<file path="config.mk">
export PLATFORM = ihp-sg13g2
export DESIGN_NAME = tt_um_brs_dec
export DESIGN_NICKNAME = d
export VERILOG_FILES = /design/src/rtl/tt_um_brs_dec.sv
export SDC_FILE = /design/constraint.sdc
export NUM_CORES = 1
export LEC_CHECK = 0
export ABC_AREA = 1
export BUFFER_PORTS_ARGS = -buffer_cell sg13g2_buf_1
export CAP_MARGIN = 25
export CORE_MARGIN = 35
export CORE_UTILIZATION = 55
export DETAILED_ROUTE_END_ITERATION = 10
export GPL_TIMING_DRIVEN = 0
export HOLD_SLACK_MARGIN = 0.06
export PLACE_DENSITY_LB_ADDON = 0.08
export SKIP_LAST_GASP = 1
export SYNTH_ARGS = -nofsm -noshare
export SYNTH_HDL_FRONTEND = slang
export SYNTH_SLANG_ARGS = --single-unit
</file>
<file path="constraint.sdc">
create_clock -name clk -period 2.1 [get_ports clk]
set_input_delay 0.21 -clock clk [delete_from_list [all_inputs] [get_ports clk]]
set_output_delay 0.21 -clock clk [all_outputs]
set_load 0.005 [all_outputs]
</file>
<file path="src/rtl/tt_um_brs_dec.sv">
// tt_um_brs_dec: bit-rebuild decoder, the inverse of the 16-bit priority encoder.
// Define BRS_DEC_SWEEP_EN to add the NUL+ACC sweep command (SWEEP state and counter).
module tt_um_brs_dec (
  input  logic       clk,
  input  logic       rst_n,
  input  logic       ena,
  input  logic [7:0] ui_in,
  input  logic [7:0] uio_in,
  output logic [7:0] uo_out,
  output logic [7:0] uio_out,
  output logic [7:0] uio_oe
);
  logic [7:0]  s1_q, s2_q;
  logic        hist_q;
  logic [15:0] v_q, v_d, onehot;
  logic [3:0]  idx;
  logic        nul, stb, acc, clr, pulse;
  logic        unused_ok;
  assign idx       = s2_q[3:0];
  assign nul       = s2_q[4];
  assign stb       = s2_q[5];
  assign acc       = s2_q[6];
  assign clr       = s2_q[7];
  assign onehot    = 16'd1 << idx;
  assign unused_ok = &{1'b0, uio_in};
  assign uo_out    = v_q[15:8];
  assign uio_out   = v_q[7:0];
  assign uio_oe    = 8'hFF;
`ifdef BRS_DEC_SWEEP_EN
  localparam logic [0:0] IDLE  = 1'b0;
  localparam logic [0:0] SWEEP = 1'b1;
  logic [0:0] st_q, st_d;
  logic [3:0] cnt_q, cnt_d;
  // The edge history always advances, so a strobe swallowed during SWEEP never fires later.
  assign pulse = stb & ~hist_q & ena & ~clr & (st_q == IDLE);
  always_comb begin
    v_d   = v_q;
    st_d  = st_q;
    cnt_d = cnt_q;
    if (clr) begin
      v_d   = 16'h0000;
      st_d  = IDLE;
      cnt_d = 4'd0;
    end else if (st_q == SWEEP) begin
      v_d   = v_q << 1;
      cnt_d = cnt_q - 4'd1;
      st_d  = (cnt_q == 4'd1) ? IDLE : SWEEP;
    end else if (pulse) begin
      if (!nul) v_d = acc ? (v_q | onehot) : onehot;
      else if (!acc) v_d = 16'h0000;
      else begin
        v_d   = 16'h0001;
        cnt_d = idx;
        st_d  = (idx == 4'd0) ? IDLE : SWEEP;
      end
    end
  end
  always_ff @(posedge clk or negedge rst_n) begin
    if (!rst_n) begin
      st_q  <= IDLE;
      cnt_q <= 4'd0;
    end else begin
      st_q  <= st_d;
      cnt_q <= cnt_d;
    end
  end
`else
  assign pulse = stb & ~hist_q & ena & ~clr;
  always_comb begin
    v_d = v_q;
    if (clr) v_d = 16'h0000;
    else if (pulse && !nul) v_d = acc ? (v_q | onehot) : onehot;
    else if (pulse && !acc) v_d = 16'h0000;
  end
`endif
  always_ff @(posedge clk or negedge rst_n) begin
    if (!rst_n) begin
      s1_q   <= 8'h00;
      s2_q   <= 8'h00;
      hist_q <= 1'b0;
      v_q    <= 16'h0000;
    end else begin
      s1_q   <= ui_in;
      s2_q   <= s1_q;
      hist_q <= s2_q[5];
      v_q    <= v_d;
    end
  end
endmodule

</file>
<file path="ihp-sg13g2_excerpts/config.mk">
# From ihp-sg13g2/config.mk (excerpt)
# The design's config.mk overrides what is set with ?=.
export DONT_USE_CELLS += \
sg13g2_lgcp_1 \
sg13g2_sighold \
sg13g2_slgcp_1 \
sg13g2_dfrbp_2
export MIN_ROUTING_LAYER    ?= Metal2
export MAX_ROUTING_LAYER    ?= Metal5
</file>
<file path="ihp-sg13g2_excerpts/tech.lef">
# From ihp-sg13g2/lef/sg13g2_tech.lef (excerpt)
LAYER Metal2
  TYPE ROUTING ;
  DIRECTION VERTICAL ;
  PITCH 0.48 ;
  WIDTH 0.20 ;
END Metal2
LAYER Metal3
  TYPE ROUTING ;
  DIRECTION HORIZONTAL ;
  PITCH 0.42 ;
  WIDTH 0.20 ;
END Metal3
LAYER Metal4
  TYPE ROUTING ;
  DIRECTION VERTICAL ;
  PITCH 0.48 ;
  WIDTH 0.20 ;
END Metal4
LAYER Metal5
  TYPE ROUTING ;
  DIRECTION HORIZONTAL ;
  PITCH 0.42 ;
  WIDTH 0.20 ;
END Metal5
# From ihp-sg13g2/lef/sg13g2_stdcell.lef (excerpt)
SITE CoreSite
  CLASS CORE ;
  SIZE 0.48 BY 3.78 ;
END CoreSite
</file>
<file path="ihp-sg13g2_excerpts/setRC.tcl">
# From ihp-sg13g2/setRC.tcl (excerpt)
# Resistance in kohm and capacitance in pF, per um of wire. Final timing uses extracted values instead.
set_layer_rc -layer Metal2 -resistance 2.53519E-03 -capacitance 1.69121E-04
set_layer_rc -layer Metal3 -resistance 1.54329E-03 -capacitance 1.82832E-04
set_layer_rc -layer Metal4 -resistance 6.31424E-04 -capacitance 1.66454E-04
set_layer_rc -layer Metal5 -resistance 6.84051E-04 -capacitance 8.57431E-05
set_wire_rc -signal -resistance 2.07259E-03 -capacitance 1.73072E-04
set_wire_rc -clock -resistance 2.48603E-03 -capacitance 1.44812E-04
</file>
<file path="ihp-sg13g2_excerpts/cells.lib">
/* An excerpt, not the whole library; the values are those that the flow read. Cells: for some kinds
   of gate, the type with the most total area after synthesis of the first run. It also covers part
   of the worst setup path after layout of the first run. Delay tables are given for some arcs of
   that path. The other tables are samples, cut to their first index points. Everything else is left
   out. */
/* ihp-sg13g2/lib/sg13g2_stdcell_typ_1p20V_25C.lib */
library (sg13g2_stdcell_typ_1p20V_25C) {
  delay_model : table_lookup;
  capacitive_load_unit (1,pf);
  leakage_power_unit : "1pW";
  time_unit : "1ns";
  voltage_unit : "1V";
  nom_temperature : 25;
  nom_voltage : 1.2;
  operating_conditions (sg13g2_stdcell_typ_1p20V_25C) {
    process : 1;
    temperature : 25;
    voltage : 1.2;
  }
  power_lut_template (POWER_7x7ds1) {
    variable_1 : input_transition_time;
    variable_2 : total_output_net_capacitance;
  }
  lu_table_template (TIMING_DELAY_7x7ds1) {
    variable_1 : input_net_transition;
    variable_2 : total_output_net_capacitance;
  }
  power_lut_template (passive_POWER_7x1ds1) {
    variable_1 : input_transition_time;
  }
  cell (sg13g2_buf_8) {
    area : 23.5872;
    cell_leakage_power : 692.69;
    pin (X) {
      direction : "output";
      function : "A";
    }
    pin (A) {
      direction : "input";
      capacitance : 0.00856578;
      rise_capacitance : 0.00870885;
      fall_capacitance : 0.00842272;
    }
  }
  cell (sg13g2_dfrbpq_1) {
    area : 48.9888;
    cell_leakage_power : 510.516;
    pin (Q) {
      direction : "output";
      function : "IQ";
      timing () {
        related_pin : "CLK";
        timing_sense : non_unate;
        timing_type : rising_edge;
        cell_fall (TIMING_DELAY_7x7ds1) {
          index_1 ("0.0186, 0.0966, 0.174, 0.3294, 0.6408, 1.263, 2.5074");
          index_2 ("0.001, 0.0234, 0.039, 0.0648, 0.108, 0.18, 0.3");
          values ( \
            "0.154285, 0.209118, 0.243731, 0.300859, 0.396453, 0.555453, 0.820278", \
            "0.191894, 0.246853, 0.281603, 0.338701, 0.434144, 0.593605, 0.857955", \
            "0.217177, 0.272107, 0.306819, 0.363899, 0.459339, 0.618299, 0.883161", \
            "0.253708, 0.308658, 0.343414, 0.400468, 0.495945, 0.654813, 0.919667", \
            "0.304544, 0.359502, 0.394272, 0.451322, 0.546755, 0.705678, 0.97054", \
            "0.373717, 0.428682, 0.463415, 0.520528, 0.615938, 0.774976, 1.03977", \
            "0.460282, 0.51517, 0.549932, 0.607023, 0.702482, 0.861511, 1.12629" \
          );
        }
      }
    }
    pin (CLK) {
      direction : "input";
      capacitance : 0.00276968;
      rise_capacitance : 0.00296935;
      fall_capacitance : 0.00253673;
      internal_power () {
        rise_power (passive_POWER_7x1ds1) {
          index_1 ("0.0186, 0.0966, 0.174");
          values ( \
            "0.0110468, 0.0106605, 0.0106869" \
          );
        }
      }
    }
    pin (D) {
      direction : "input";
      capacitance : 0.00141962;
      rise_capacitance : 0.00140953;
      fall_capacitance : 0.00142972;
    }
    pin (RESET_B) {
      direction : "input";
      capacitance : 0.00508666;
      rise_capacitance : 0.00509659;
      fall_capacitance : 0.00507838;
    }
    ff (IQ,IQN) {
      clear : "RESET_B'";
      clocked_on : "CLK";
      next_state : "D";
    }
  }
  cell (sg13g2_nand2_1) {
    area : 7.2576;
    cell_leakage_power : 81.2456;
    pin (Y) {
      direction : "output";
      function : "!(A*B)";
      internal_power () {
        related_pin : "B";
        rise_power (POWER_7x7ds1) {
          index_1 ("0.0186, 0.0966");
          index_2 ("0.001, 0.0234, 0.039");
          values ( \
            "0.00191815, 0.00206323, 0.00203896", \
            "0.00176814, 0.00192937, 0.00193448" \
          );
        }
      }
    }
    pin (A) {
      direction : "input";
      capacitance : 0.00288593;
      rise_capacitance : 0.00292764;
      fall_capacitance : 0.00284422;
    }
    pin (B) {
      direction : "input";
      capacitance : 0.00297812;
      rise_capacitance : 0.00309603;
      fall_capacitance : 0.0028602;
    }
  }
  cell (sg13g2_nor2_2) {
    area : 10.8864;
    pin (Y) {
      direction : "output";
      function : "!(A+B)";
      timing () {
        related_pin : "B";
        timing_sense : negative_unate;
        timing_type : combinational;
        cell_rise (TIMING_DELAY_7x7ds1) {
          index_1 ("0.0186, 0.0966, 0.174, 0.3294, 0.6408, 1.263, 2.5074");
          index_2 ("0.001, 0.0234, 0.039, 0.0648, 0.108, 0.18, 0.3");
          values ( \
            "0.0310609, 0.0993172, 0.144975, 0.219761, 0.344584, 0.552478, 0.899323", \
            "0.0515849, 0.133242, 0.179925, 0.255235, 0.380412, 0.588677, 0.935714", \
            "0.062146, 0.161613, 0.212425, 0.289809, 0.415365, 0.623506, 0.970105", \
            "0.0767924, 0.204997, 0.266687, 0.354271, 0.486423, 0.696637, 1.04305", \
            "0.0960221, 0.26652, 0.346924, 0.456857, 0.612191, 0.839146, 1.19266", \
            "0.121341, 0.34647, 0.454533, 0.599503, 0.797765, 1.07213, 1.46405", \
            "0.153764, 0.45101, 0.594452, 0.790402, 1.05603, 1.41106, 1.90204" \
          );
        }
      }
    }
    pin (A) {
      direction : "input";
      capacitance : 0.00580332;
      rise_capacitance : 0.0057576;
      fall_capacitance : 0.00584904;
    }
    pin (B) {
      direction : "input";
      capacitance : 0.00560432;
      rise_capacitance : 0.00575112;
      fall_capacitance : 0.00545751;
    }
  }
}
</file>
# ---- Cells and area after synthesis of the first run, for the excerpt's cell types
# cell_type count area_um2
set synth_cells_by_type {}
lappend synth_cells_by_type {dfrbpq_1 33 1616.6}
lappend synth_cells_by_type {nand2_1 47 341.1}
lappend synth_cells_by_type {buf_8 3 70.8}
lappend synth_cells_by_type {nor2_2 2 21.8}
lappend synth_cells_by_type {{types not in the excerpt (10)} 78 716.7}
lappend synth_cells_by_type {{all cells} 163 2767.0}

# ---- Cell delays on the worst setup path of the routed design of the first run
# Loads are pin plus wire capacitance. Wire resistance can move a delay away from a plain table lookup.
dict set report layout_path_start {
  kind {register to register}
  launch_clk_at_ns 0.2206
}
# cell_type arc edges input_wire_delay_ns in_slew_ns fanout output_load_pF arc_delay_ns
set layout_path_arcs {}
lappend layout_path_arcs {dfrbpq_1 {CLK -> Q} {rise -> fall} 0.0000 0.0390 2 0.0111 0.1889}
lappend layout_path_arcs {nor2_2 {A -> Y} {fall -> rise} 0.0001 0.0426 2 0.0125 0.0819}
lappend layout_path_arcs {nand2_2 {B -> Y} {rise -> fall} 0.0002 0.0681 1 0.0082 0.0657}
lappend layout_path_arcs {nor2_2 {B -> Y} {fall -> rise} 0.0001 0.0400 7 0.0390 0.1543}
lappend layout_path_arcs {buf_8 {A -> X} {rise -> rise} 0.0004 0.1735 3 0.0192 0.1255}
lappend layout_path_arcs {buf_1 {A -> X} {rise -> rise} 0.0004 0.0303 8 0.0650 0.2357}
lappend layout_path_arcs {nand2_2 {B -> Y} {rise -> fall} 0.0016 0.2683 1 0.0072 0.1016}
lappend layout_path_arcs {nand2_2 {A -> Y} {fall -> rise} 0.0001 0.0611 1 0.0033 0.0345}
dict set report layout_capture {
  arrival_time_ns 1.2115
  required_time_ns 2.2088
  slack_ns 0.9973
}

==> summary.md, run 1 <==
| Metric | Value |
|---|---|
| Yosys reg bits | `33` |
| Worst-Skew Late Latency | `0.22 ns` |
| First-pass GRT wire length | `8215 µm` |
| Initial antenna violation count | `0` |
| Starting Density | `57.63%` |
| DR vias | `around 1,200` |
| Worst Path Required | `about 2.2 ns` |
| CTS Sinks | `33` |
| Unique masters post-synth | `14` |
| Leak Pwr | `~110 nW` |
| CTS tree | `built` |
| Clock-pin slew on the worst setup and hold paths | `around 0.040 ns` |
| Final Critical Period | `1.103 ns` |
| Xor/xnor share of the synthesized area | `0%` |
| Largest net degree at the start of global routing | `9` |
| Clock skew | `0.005979 ns` |
| Seq/Total Area, Yosys | `between 50% and 60%` |
| Tap cells | `0` |
| Cell Area, Synth | `between 2000 and 3000 µm²` |
| Drt wl/cell | `between 20 and 25 µm` |
| Slew @ Worst Pin | `between 0.2 and 0.3 ns` |
| Setup violators final | `0` |
| Status | `completed` |
| Max-cap violation count | `0` |
| CTS max path bufs | `2` |
| Final nets | `~250` |
| Hold path startpoint | `s1_q[3]` |
| Core ar. | `approximately 4800 µm²` |
| RePlAce Congestion | `around 0.51` |
| GRT Util Overall | `under 10%` |
| Synth Warn # | `1` |
| Routed wire length | `between 5000 and 6000 µm` |
| Num CTS Buffers | `9` |
| Final hold viol count | `0` |
| RSZ-0062 raised after global routing | `no` |
| CP arrival | `approximately 1.2 ns` |
| DR pass1 iterations | `4` |
| Fin crit share | `between 50% and 60%` |
| IO Count | `43` |
| WP buf/inv | `2` |
| Synth-to-layout area growth | `22.62%` |
| Setup crit end kind | `register` |
| Simple-Gate Fraction of Synth Area | `roughly 34%` |
| Root buffer cell | `buf_4` |
| Die X | `about 140 µm` |
| Detail Route Antenna Nets | `0` |
| Hold_buf cts | `4` |
| HP Class | `register to register` |
| Max transition margin | `between 80% and 90%` |
| Max-fanout violation count | `0` |
| Startpoint types | `register` |
| Hold path depth | `0` |
| Max FO, Critical Path | `8` |
| Peak VDD IR | `3.719 mV` |
| Multiplexer share of the synthesized area | `0%` |
| Reg2reg setup slack | `~1.0 ns` |
| Final-layout fill cell count | `217` |
| Hold WS | `roughly 0.19 ns` |
| Vias in the first global route | `between 1,000 and 1,500` |
| DRC errors left | `0` |
| Die height | `about 140 µm` |
| Detailed Place HPWL | `4016 µm` |
| Kind of critical path | `register to register` |
| Area fraction in compound gates after synthesis | `0%` |
| Via density | `~5.2` |
| Proportion of layout cells with a drive suffix above 1 | `between 10% and 20%` |
| Max-slew violations | `0` |
| CP cell instances | `nor2_2 > nand2_2 > nor2_2 > buf_8 > buf_1 > nand2_2 > nand2_2` |
| Post-synthesis cell count | `~160` |
| Worst Hold End | `s2_q[3]` |
| Final setup TNS | `0 ns` |
| Crit. Startpoint | `s2_q[7]` |
| Rows | `18` |
| RR Startpoint | `s2_q[7]` |
| Fmax | `a little over 900 MHz` |
| Syn avg cell area | `approximately 17 µm²` |
| H-tree Lvls | `3` |
| Inserted Diodes | `0` |
| RR Endpoint | `v_q[2]` |
| Crit path largest cell delay | `0.24 ns` |
| Iter 0 DRT Violations | `70` |
| DIE AREA | `around 20,000 µm²` |
| # port buffers | `26` |
| Aggregate global routing overflow | `0` |
| Slowest CP cell | `buf_1` |
| PD cells | `roughly 370 nW/µm²` |
| FF-to-FF path depth | `7` |
| Post-CTS Setup Inserts | `0` |
| Crit-path most repeated cell | `nand2_2` |
| Crit path max-delay family | `simple AND/OR/NAND/NOR gates` |
| Main combinational cell family by area after synthesis | `simple AND/OR/NAND/NOR gates` |
| Post-cts sizing count | `0` |
==> cell usage in the layout (no fill, tap or decap) <==
cell and instances:
buf_8 3, nand2_2 23, buf_4 10, nor2_2 2, nand2_1 47, nand3_1 29
inv_1 10, tiehi 8, buf_2 3, nand4_1 2, nor2_1 4, dlygate4sd3_1 8
dfrbpq_1 33, buf_1 47, inv_2 3
==> flip-flops by register name (all words and copies together), names as in the netlist <==
name,flops
s1_q,8
hist_q,1
v_q,16
s2_q,8
==> worst reg2reg max path: cells and delay by family, from the launching register on <==
family                 cells  stage delay, ns
flip-flops                 1            0.19
AND/OR/NAND/NOR            5            0.43
buffers and inverters      2            0.37
==> how the worst max path moves through the flow <==
| stage | to | slack, ns | cells after the start |
|---|---|---|---|
| floorplan | v_q[7] | 1.34 | 7 |
| global placement | s2_q[6] | 0.90 | 1 |
| detailed placement | v_q[3] | 0.92 | 9 |
| CTS | v_q[2] | 0.99 | 7 |
| global route | v_q[3] | 0.91 | 7 |
| finish | v_q[2] | 1.0 | 7 |
==> cells by family after synthesis <==
family                 count (synthesis)
buffers and inverters                 22
and+or+nand+nor                      107
other                                  1
DFF                                   33
==> layout make-up <==
class	count	area (µm²)	share of cell area (%)
sequential	33	1617	47.65
timing repair buffer	46	406.4	11.98
multi-input combinational	107	927.2	27.33
clock inverter	7	38.10	1.123
inverter	6	38.10	1.123
clock buffer	9	130.6	3.850
buffer	16	177.8	5.241
tie	8	58.06	1.711
==> where the power goes <==
part	internal [mW]	switching, mW
Clock	0.167	0.160
Combinational	0.0263	0.0359
Sequential	0.854	0.00474
==> cells in the mapped netlist <==
cell type | number | area [µm²]
nor2_1 | 4 | 29.03
nand2_1 | 47 | 341.1
nand2_2 | 23 | 250.4
buf_8 | 3 | 70.76
buf_1 | 9 | 65.32
buf_4 | 1 | 14.52
nor2_2 | 2 | 21.77
buf_2 | 3 | 27.22
nand3_1 | 29 | 263.1
nand4_1 | 2 | 21.77
tiehi | 1 | 7.258
dfrbpq_1 | 33 | 1617
inv_2 | 3 | 21.77
inv_1 | 3 | 16.33
==> metrics by stage <==
stage	cell area (µm²)	setup WS, ns	power, mW	util [%]	instances
after floorplan	2818	1.339	0.8967	-	170
after global placement	3006	0.9007	0.9140	62.62	196
after detailed placement	3094	0.9228	0.9196	64.44	208
after CTS	3328	0.9890	1.248	69.31	228
after global routing	3393	0.9114	1.290	70.67	232
final	3393	0.9973	1.248	70.67	232
==> routing by layer <==
layer | track usage (%) | part of all wire [%] | wire length (µm) | vias to the layer above
Metal1 | - | - | - | 662
Metal2 | 9.417 | 51 | 2717 | 530
Metal3 | 6.253 | 47 | 2469 | 20
Metal4 | 0 | 1.8 | 94 | 0
Metal5 | 0 | 0 | 0 | -
Power figures use the tool's default switching activity.
==> run 2: changes to the inputs <==
Settings changed: CORE_UTILIZATION 55 to 47.
Clock period 2.1 ns to 1 ns, I/O delays scaled along.
==> summary.md, run 2 (synthesis gave the netlist of run 1 again) <==
| Metric | Value |
|---|---|
| Fin crit share | `a little over nine tenths` |
| Initial antenna violation count | `0` |
| Max-slew violations | `0` |
| H-tree Lvls | `3` |
| Worst-Skew Late Latency | `approximately 0.23 ns` |
| Fmax | `1062 MHz` |
| Num CTS Buffers | `9` |
| Setup violators final | `0` |
| Aggregate global routing overflow | `0` |
| First-pass GRT wire length | `8294 µm` |
| RSZ-0062 raised after global routing | `yes` |
| Slew @ Worst Pin | `~0.23 ns` |
| Dpl cells | `approximately 210` |
| Detail Route Antenna Nets | `0` |
| Max transition margin | `90.70%` |
| Fin area | `~3400 µm²` |
| Tap cells | `0` |
| Die X | `between 100 and 150 µm` |
| Max-fanout violation count | `0` |
| RePlAce Congestion | `roughly 0.53` |
| Clock skew | `about 0.0058 ns` |
| Starting Density | `about half` |
| Biggest regs | `v_q x16, s1_q x8, s2_q x8` |
| Detailed Place HPWL | `about 4300 µm` |
| Final Critical Period | `~0.94 ns` |
| DIE AREA | `21,530 µm²` |
| Iter 0 DRT Violations | `59` |
| Pwr Total | `2.618 mW` |
| CP arrival | `between 1 and 1.5 ns` |
| Place WS | `-0.1255 ns` |
| Root buffer cell | `buf_4` |
| # port buffers | `26` |
| Largest net degree at the start of global routing | `9` |
| CTS Sinks | `33` |
| DR pass1 iterations | `4` |
| Rows | `19` |
| Kind of critical path | `register to register` |
| Setup crit end kind | `register` |
| Most frequent cells in the layout | `nand2_1 (47), buf_1 (46), dfrbpq_1 (33), nand3_1 (29), nand2_2 (23)` |
| Startpoint types | `register` |
| Leak Pwr | `around 150 nW` |
| Status | `completed` |
| Peak VDD IR | `roughly 7.8 mV` |
| DR vias | `1,222` |
| Drt wl/cell | `between 20 and 25 µm` |
| CTS tree | `built` |
| Via density | `~5.2` |
| Final worst-path setup slack | `roughly 0.058 ns` |
| Final hold viol count | `0` |
| Max-cap violation count | `0` |
| Final setup TNS | `0 ns` |
| Max FO, Critical Path | `8` |
| HP Class | `register to register` |
| GRT Util Overall | `3.597%` |
| Layout Cells excl Fill | `234` |
| Final nets | `approximately 250` |
| Worst Path Required | `approximately 1.1 ns` |
| Max reg flops | `16` |
| Commonest non-fill, non-tap cell in the layout | `nand2_1` |
| DRC errors left | `0` |
| Core ar. | `5481 µm²` |
| Vias in the first global route | `around 1,200` |
| Inserted Diodes | `0` |
| Proportion of layout cells with a drive suffix above 1 | `20.09%` |
| Routed wire length | `5553 µm` |
| Die height | `approximately 150 µm` |
| Top reg by flops | `v_q` |
| IO Count | `43` |
| CTS max path bufs | `2` |
| PD cells | `around 770 nW/µm²` |
| Synth-to-layout area growth | `23.54%` |
| Cell Area, Placed | `slightly above 3000 µm²` |
| Clock-pin slew on the worst setup and hold paths | `around 0.040 ns` |
-- run 2: cell count changes in the layout (fill, tap and decap cells not counted) --
cell,previous run,this run
buf_4,10,11
buf_2,3,5
buf_1,47,46
-- run 2: through the flow --
stage                     hold slack (ns)  util [%]
final                              0.1888     62.36
after CTS                          0.1893     62.10
after global placement             0.1838     54.85
after global routing               0.1876     62.36
after detailed placement           0.1842     56.44
after floorplan                    0.1322         -
-- run 2: worst paths after layout --
check                              from      end  slack (ns)  cells past startpoint
worst max-delay path            s2_q[6]  v_q[15]        0.06                      7
worst min-delay path            s1_q[1]  s2_q[1]        0.19                      0
worst max register to register  s2_q[6]  v_q[15]        0.06                      7
worst min register to register  s1_q[1]  s2_q[1]        0.19                      0
max in group asynchronous         rst_n  s2_q[5]        0.17                      5
min in group asynchronous         rst_n   v_q[7]        0.20                      2
-- run 2: what timing repair did --
item / 4_1_cts / 5_1_grt
hold buffers: 8 / 0
pin swaps: 1 / 0
setup buffers: 1 / 1
resized for setup: 2 / 2
endpoints found under the hold margin: 8 / 0
setup endpoints to repair: 12 / 8
-- run 2: report_power, final --
part | switching [mW] | total [mW] | internal [mW]
clock network | 0.327 | 0.677 | 0.350
registers | 0.0101 | 1.80 | 1.79
logic | 0.0788 | 0.136 | 0.0568
-- run 2: worst max-delay path, cell delays in order (launching register included) --
cell and delay [ns]:
dfrbpq_1 0.19, buf_8 0.09, nand2_2 0.05, nand3_1 0.06, buf_4 0.10, buf_1 0.14, nand3_1 0.14, nand2_2 0.06
-- run 2: area by class of cell --
type | count | area (µm²)
buffer | 16 | 177.8
sequential | 33 | 1617
clock buffer | 9 | 130.6
clock inverter | 7 | 38.10
multi-input combinational | 107 | 927.2
inverter | 6 | 38.10
tie | 8 | 58.06
fill | 294 | 2063
timing repair buffer | 48 | 431.8
-- run 2: routing by layer --
| layer | global-route usage (%) | vias up | share of wire, % | wire length, µm |
|---|---|---|---|---|
| Metal5 | 0 | - | 0 | 0 |
| Metal4 | 0 | 0 | 0.79 | 44 |
| Metal3 | 6.270 | 10 | 49 | 2700 |
| Metal2 | 8.313 | 547 | 51 | 2808 |
| Metal1 | - | 665 | - | - |
==> run 3: changes to the inputs <==
Settings changed: BUFFER_PORTS_ARGS -buffer_cell sg13g2_buf_1 to -buffer_cell sg13g2_buf_2.
==> summary.md, run 3 (synthesis gave the netlist of run 1 again) <==
| Metric | Value |
|---|---|
| Via density | `approximately 4.9` |
| FF-to-FF path depth | `8` |
| DIE AREA | `~22,000 µm²` |
| Worst Setup EP | `v_q[11]` |
| Routed wire length | `between 5000 and 6000 µm` |
| Root buffer cell | `buf_4` |
| Max transition margin | `between 90% and 100%` |
| Setup crit end kind | `register` |
| Drt wl/cell | `between 20 and 25 µm` |
| Kind of critical path | `register to register` |
| Fin area | `between 3000 and 4000 µm²` |
| Starting Density | `between 50% and 60%` |
| RR Startpoint | `s2_q[6]` |
| Commonest non-fill, non-tap cell in the layout | `nand2_1` |
| Hold WS | `roughly 0.19 ns` |
| Top reg by flops | `v_q` |
| Peak VDD IR | `5.495 mV` |
| Proportion of layout cells with a drive suffix above 1 | `~31%` |
| RSZ-0062 raised after global routing | `no` |
| Fin util | `63.59%` |
| Most frequent cells in the layout | `nand2_1 (47), dfrbpq_1 (33), buf_2 (30), nand3_1 (29), nand2_2 (23)` |
| Worst Path Required | `~1.1 ns` |
| Largest net degree at the start of global routing | `9` |
| Crit path largest cell delay | `about 0.19 ns` |
| Max-slew violations | `0` |
| Tap cells | `0` |
| Rows | `19` |
| Die height | `approximately 150 µm` |
| Leak Pwr | `about 140 nW` |
| DRC errors left | `0` |
| CTS max path bufs | `2` |
| Num CTS Buffers | `9` |
| DR pass1 iterations | `4` |
| Cell Area, Placed | `roughly 3100 µm²` |
| Detail Route Antenna Nets | `0` |
| Worst-Skew Late Latency | `0.22 ns` |
| CTS tree | `built` |
| H-tree Lvls | `3` |
| Crit. Startpoint | `s2_q[6]` |
| WP buf/inv | `4` |
| CP cell instances | `buf_8 > nand2_2 > nand3_1 > buf_4 > buf_8 > buf_4 > nand3_1 > nand2_2` |
| Core ar. | `roughly 5500 µm²` |
| DR vias | `roughly 1,200` |
| Biggest regs | `v_q x16, s1_q x8, s2_q x8` |
| Fmax | `between 1000 and 1500 MHz` |
| Final hold viol count | `0` |
| Reg area | `approximately 1600 µm²` |
| Aggregate global routing overflow | `0` |
| Iter 0 DRT Violations | `43` |
| HP Class | `register to register` |
| Dpl cells | `about 210` |
| Max-fanout violation count | `0` |
| Final-layout fill cell count | `292` |
| Clock-pin slew on the worst setup and hold paths | `around 0.04 ns` |
| Fin crit share | `91.10%` |
| Crit path max-delay family | `buffers and inverters` |
| Die X | `about 150 µm` |
| Clock skew | `0.003723 ns` |
| Layout Cells excl Fill | `around 240` |
| RR Endpoint | `v_q[11]` |
| CTS Sinks | `33` |
| IO Count | `43` |
| Inserted Diodes | `0` |
| RePlAce Congestion | `about 0.53` |
| Max reg flops | `16` |
| PD cells | `749.5 nW/µm²` |
| Reg2reg setup slack | `0.09 ns` |
| Final Critical Period | `0.9110 ns` |
| Slew @ Worst Pin | `about 0.23 ns` |
| First-pass GRT wire length | `approximately 7900 µm` |
| Detailed Place HPWL | `roughly 4200 µm` |
| Final nets | `250` |
| Startpoint types | `register` |
| Multi-input gate area | `927.2 µm²` |
| Initial antenna violation count | `0` |
| # port buffers | `26` |
| Status | `completed` |
| Setup violators final | `0` |
| CP arrival | `approximately 1.0 ns` |
| Vias in the first global route | `between 1,000 and 1,500` |
| Synth-to-layout area growth | `25.97%` |
| Max-cap violation count | `0` |
| Max FO, Critical Path | `8` |
| GRT Util Overall | `3.398%` |
| Slowest CP cell | `dfrbpq_1` |
| Crit path depth | `8` |
-- run 3: changes by cell type in the layout (fill, tap and decap cells not counted) --
cell / previous run / this run
buf_2: 5 / 30
buf_4: 11 / 12
buf_1: 46 / 22
-- run 3: routing by layer --
metal | up-vias | track usage [%] | share of wire, % | wire (µm)
Metal1 | 670 | - | - | -
Metal2 | 487 | 7.680 | 51 | 2639
Metal3 | 10 | 6.060 | 49 | 2566
Metal4 | 0 | 0 | 0.27 | 14
Metal5 | - | 0 | 0 | 0
-- run 3: worst register-to-register path: stages, from the launching register on --
cell,delay (ns)
dfrbpq_1,0.19
buf_8,0.08
nand2_2,0.04
nand3_1,0.05
buf_4,0.11
buf_8,0.08
buf_4,0.10
nand3_1,0.09
nand2_2,0.05
-- run 3: final cells by class --
class	count	share of cell area, %
Buffer	16	5.102
Tie cell	8	1.666
Sequential cell	33	46.38
Inverter	6	1.093
Timing Repair Buffer	50	14.32
Clock buffer	9	3.748
Multi-Input combinational cell	107	26.60
Clock inverter	7	1.093
-- run 3: stage by stage --
step	total power [mW]	TNS (ns)	setup slack [ns]
after CTS	2.624	0	0.005402
after detailed placement	1.937	-1.164	-0.08488
after floorplan	1.883	0	0.2553
after global placement	1.924	0	0.1733
final	2.612	0	0.08898
after global routing	2.701	0	0.009428
-- run 3: worst min-delay path by stage --
stage	end	slack, ns	depth (start not counted)	startpoint
CTS	s2_q[4]	0.19	0	s1_q[4]
global placement	s2_q[7]	0.18	0	s1_q[7]
detailed placement	s2_q[7]	0.18	0	s1_q[7]
global route	v_q[7]	0.20	2	rst_n
finish	s2_q[3]	0.19	0	s1_q[3]
floorplan	s1_q[0]	0.13	0	ui_in[0]
-- run 3: repair_timing --
action	4_1_cts	5_1_grt
resized for setup	2	3
setup endpoints to repair	8	8
hold endpoints to repair	8	0
setup buffers	0	4
hold buffers	8	0
pin swaps	0	1
-- run 3: power breakdown --
group / total (mW) / switching, mW / internal, mW
combinational: 0.136 / 0.0747 / 0.0617
sequential: 1.81 / 0.0101 / 1.79
clock: 0.671 / 0.321 / 0.350
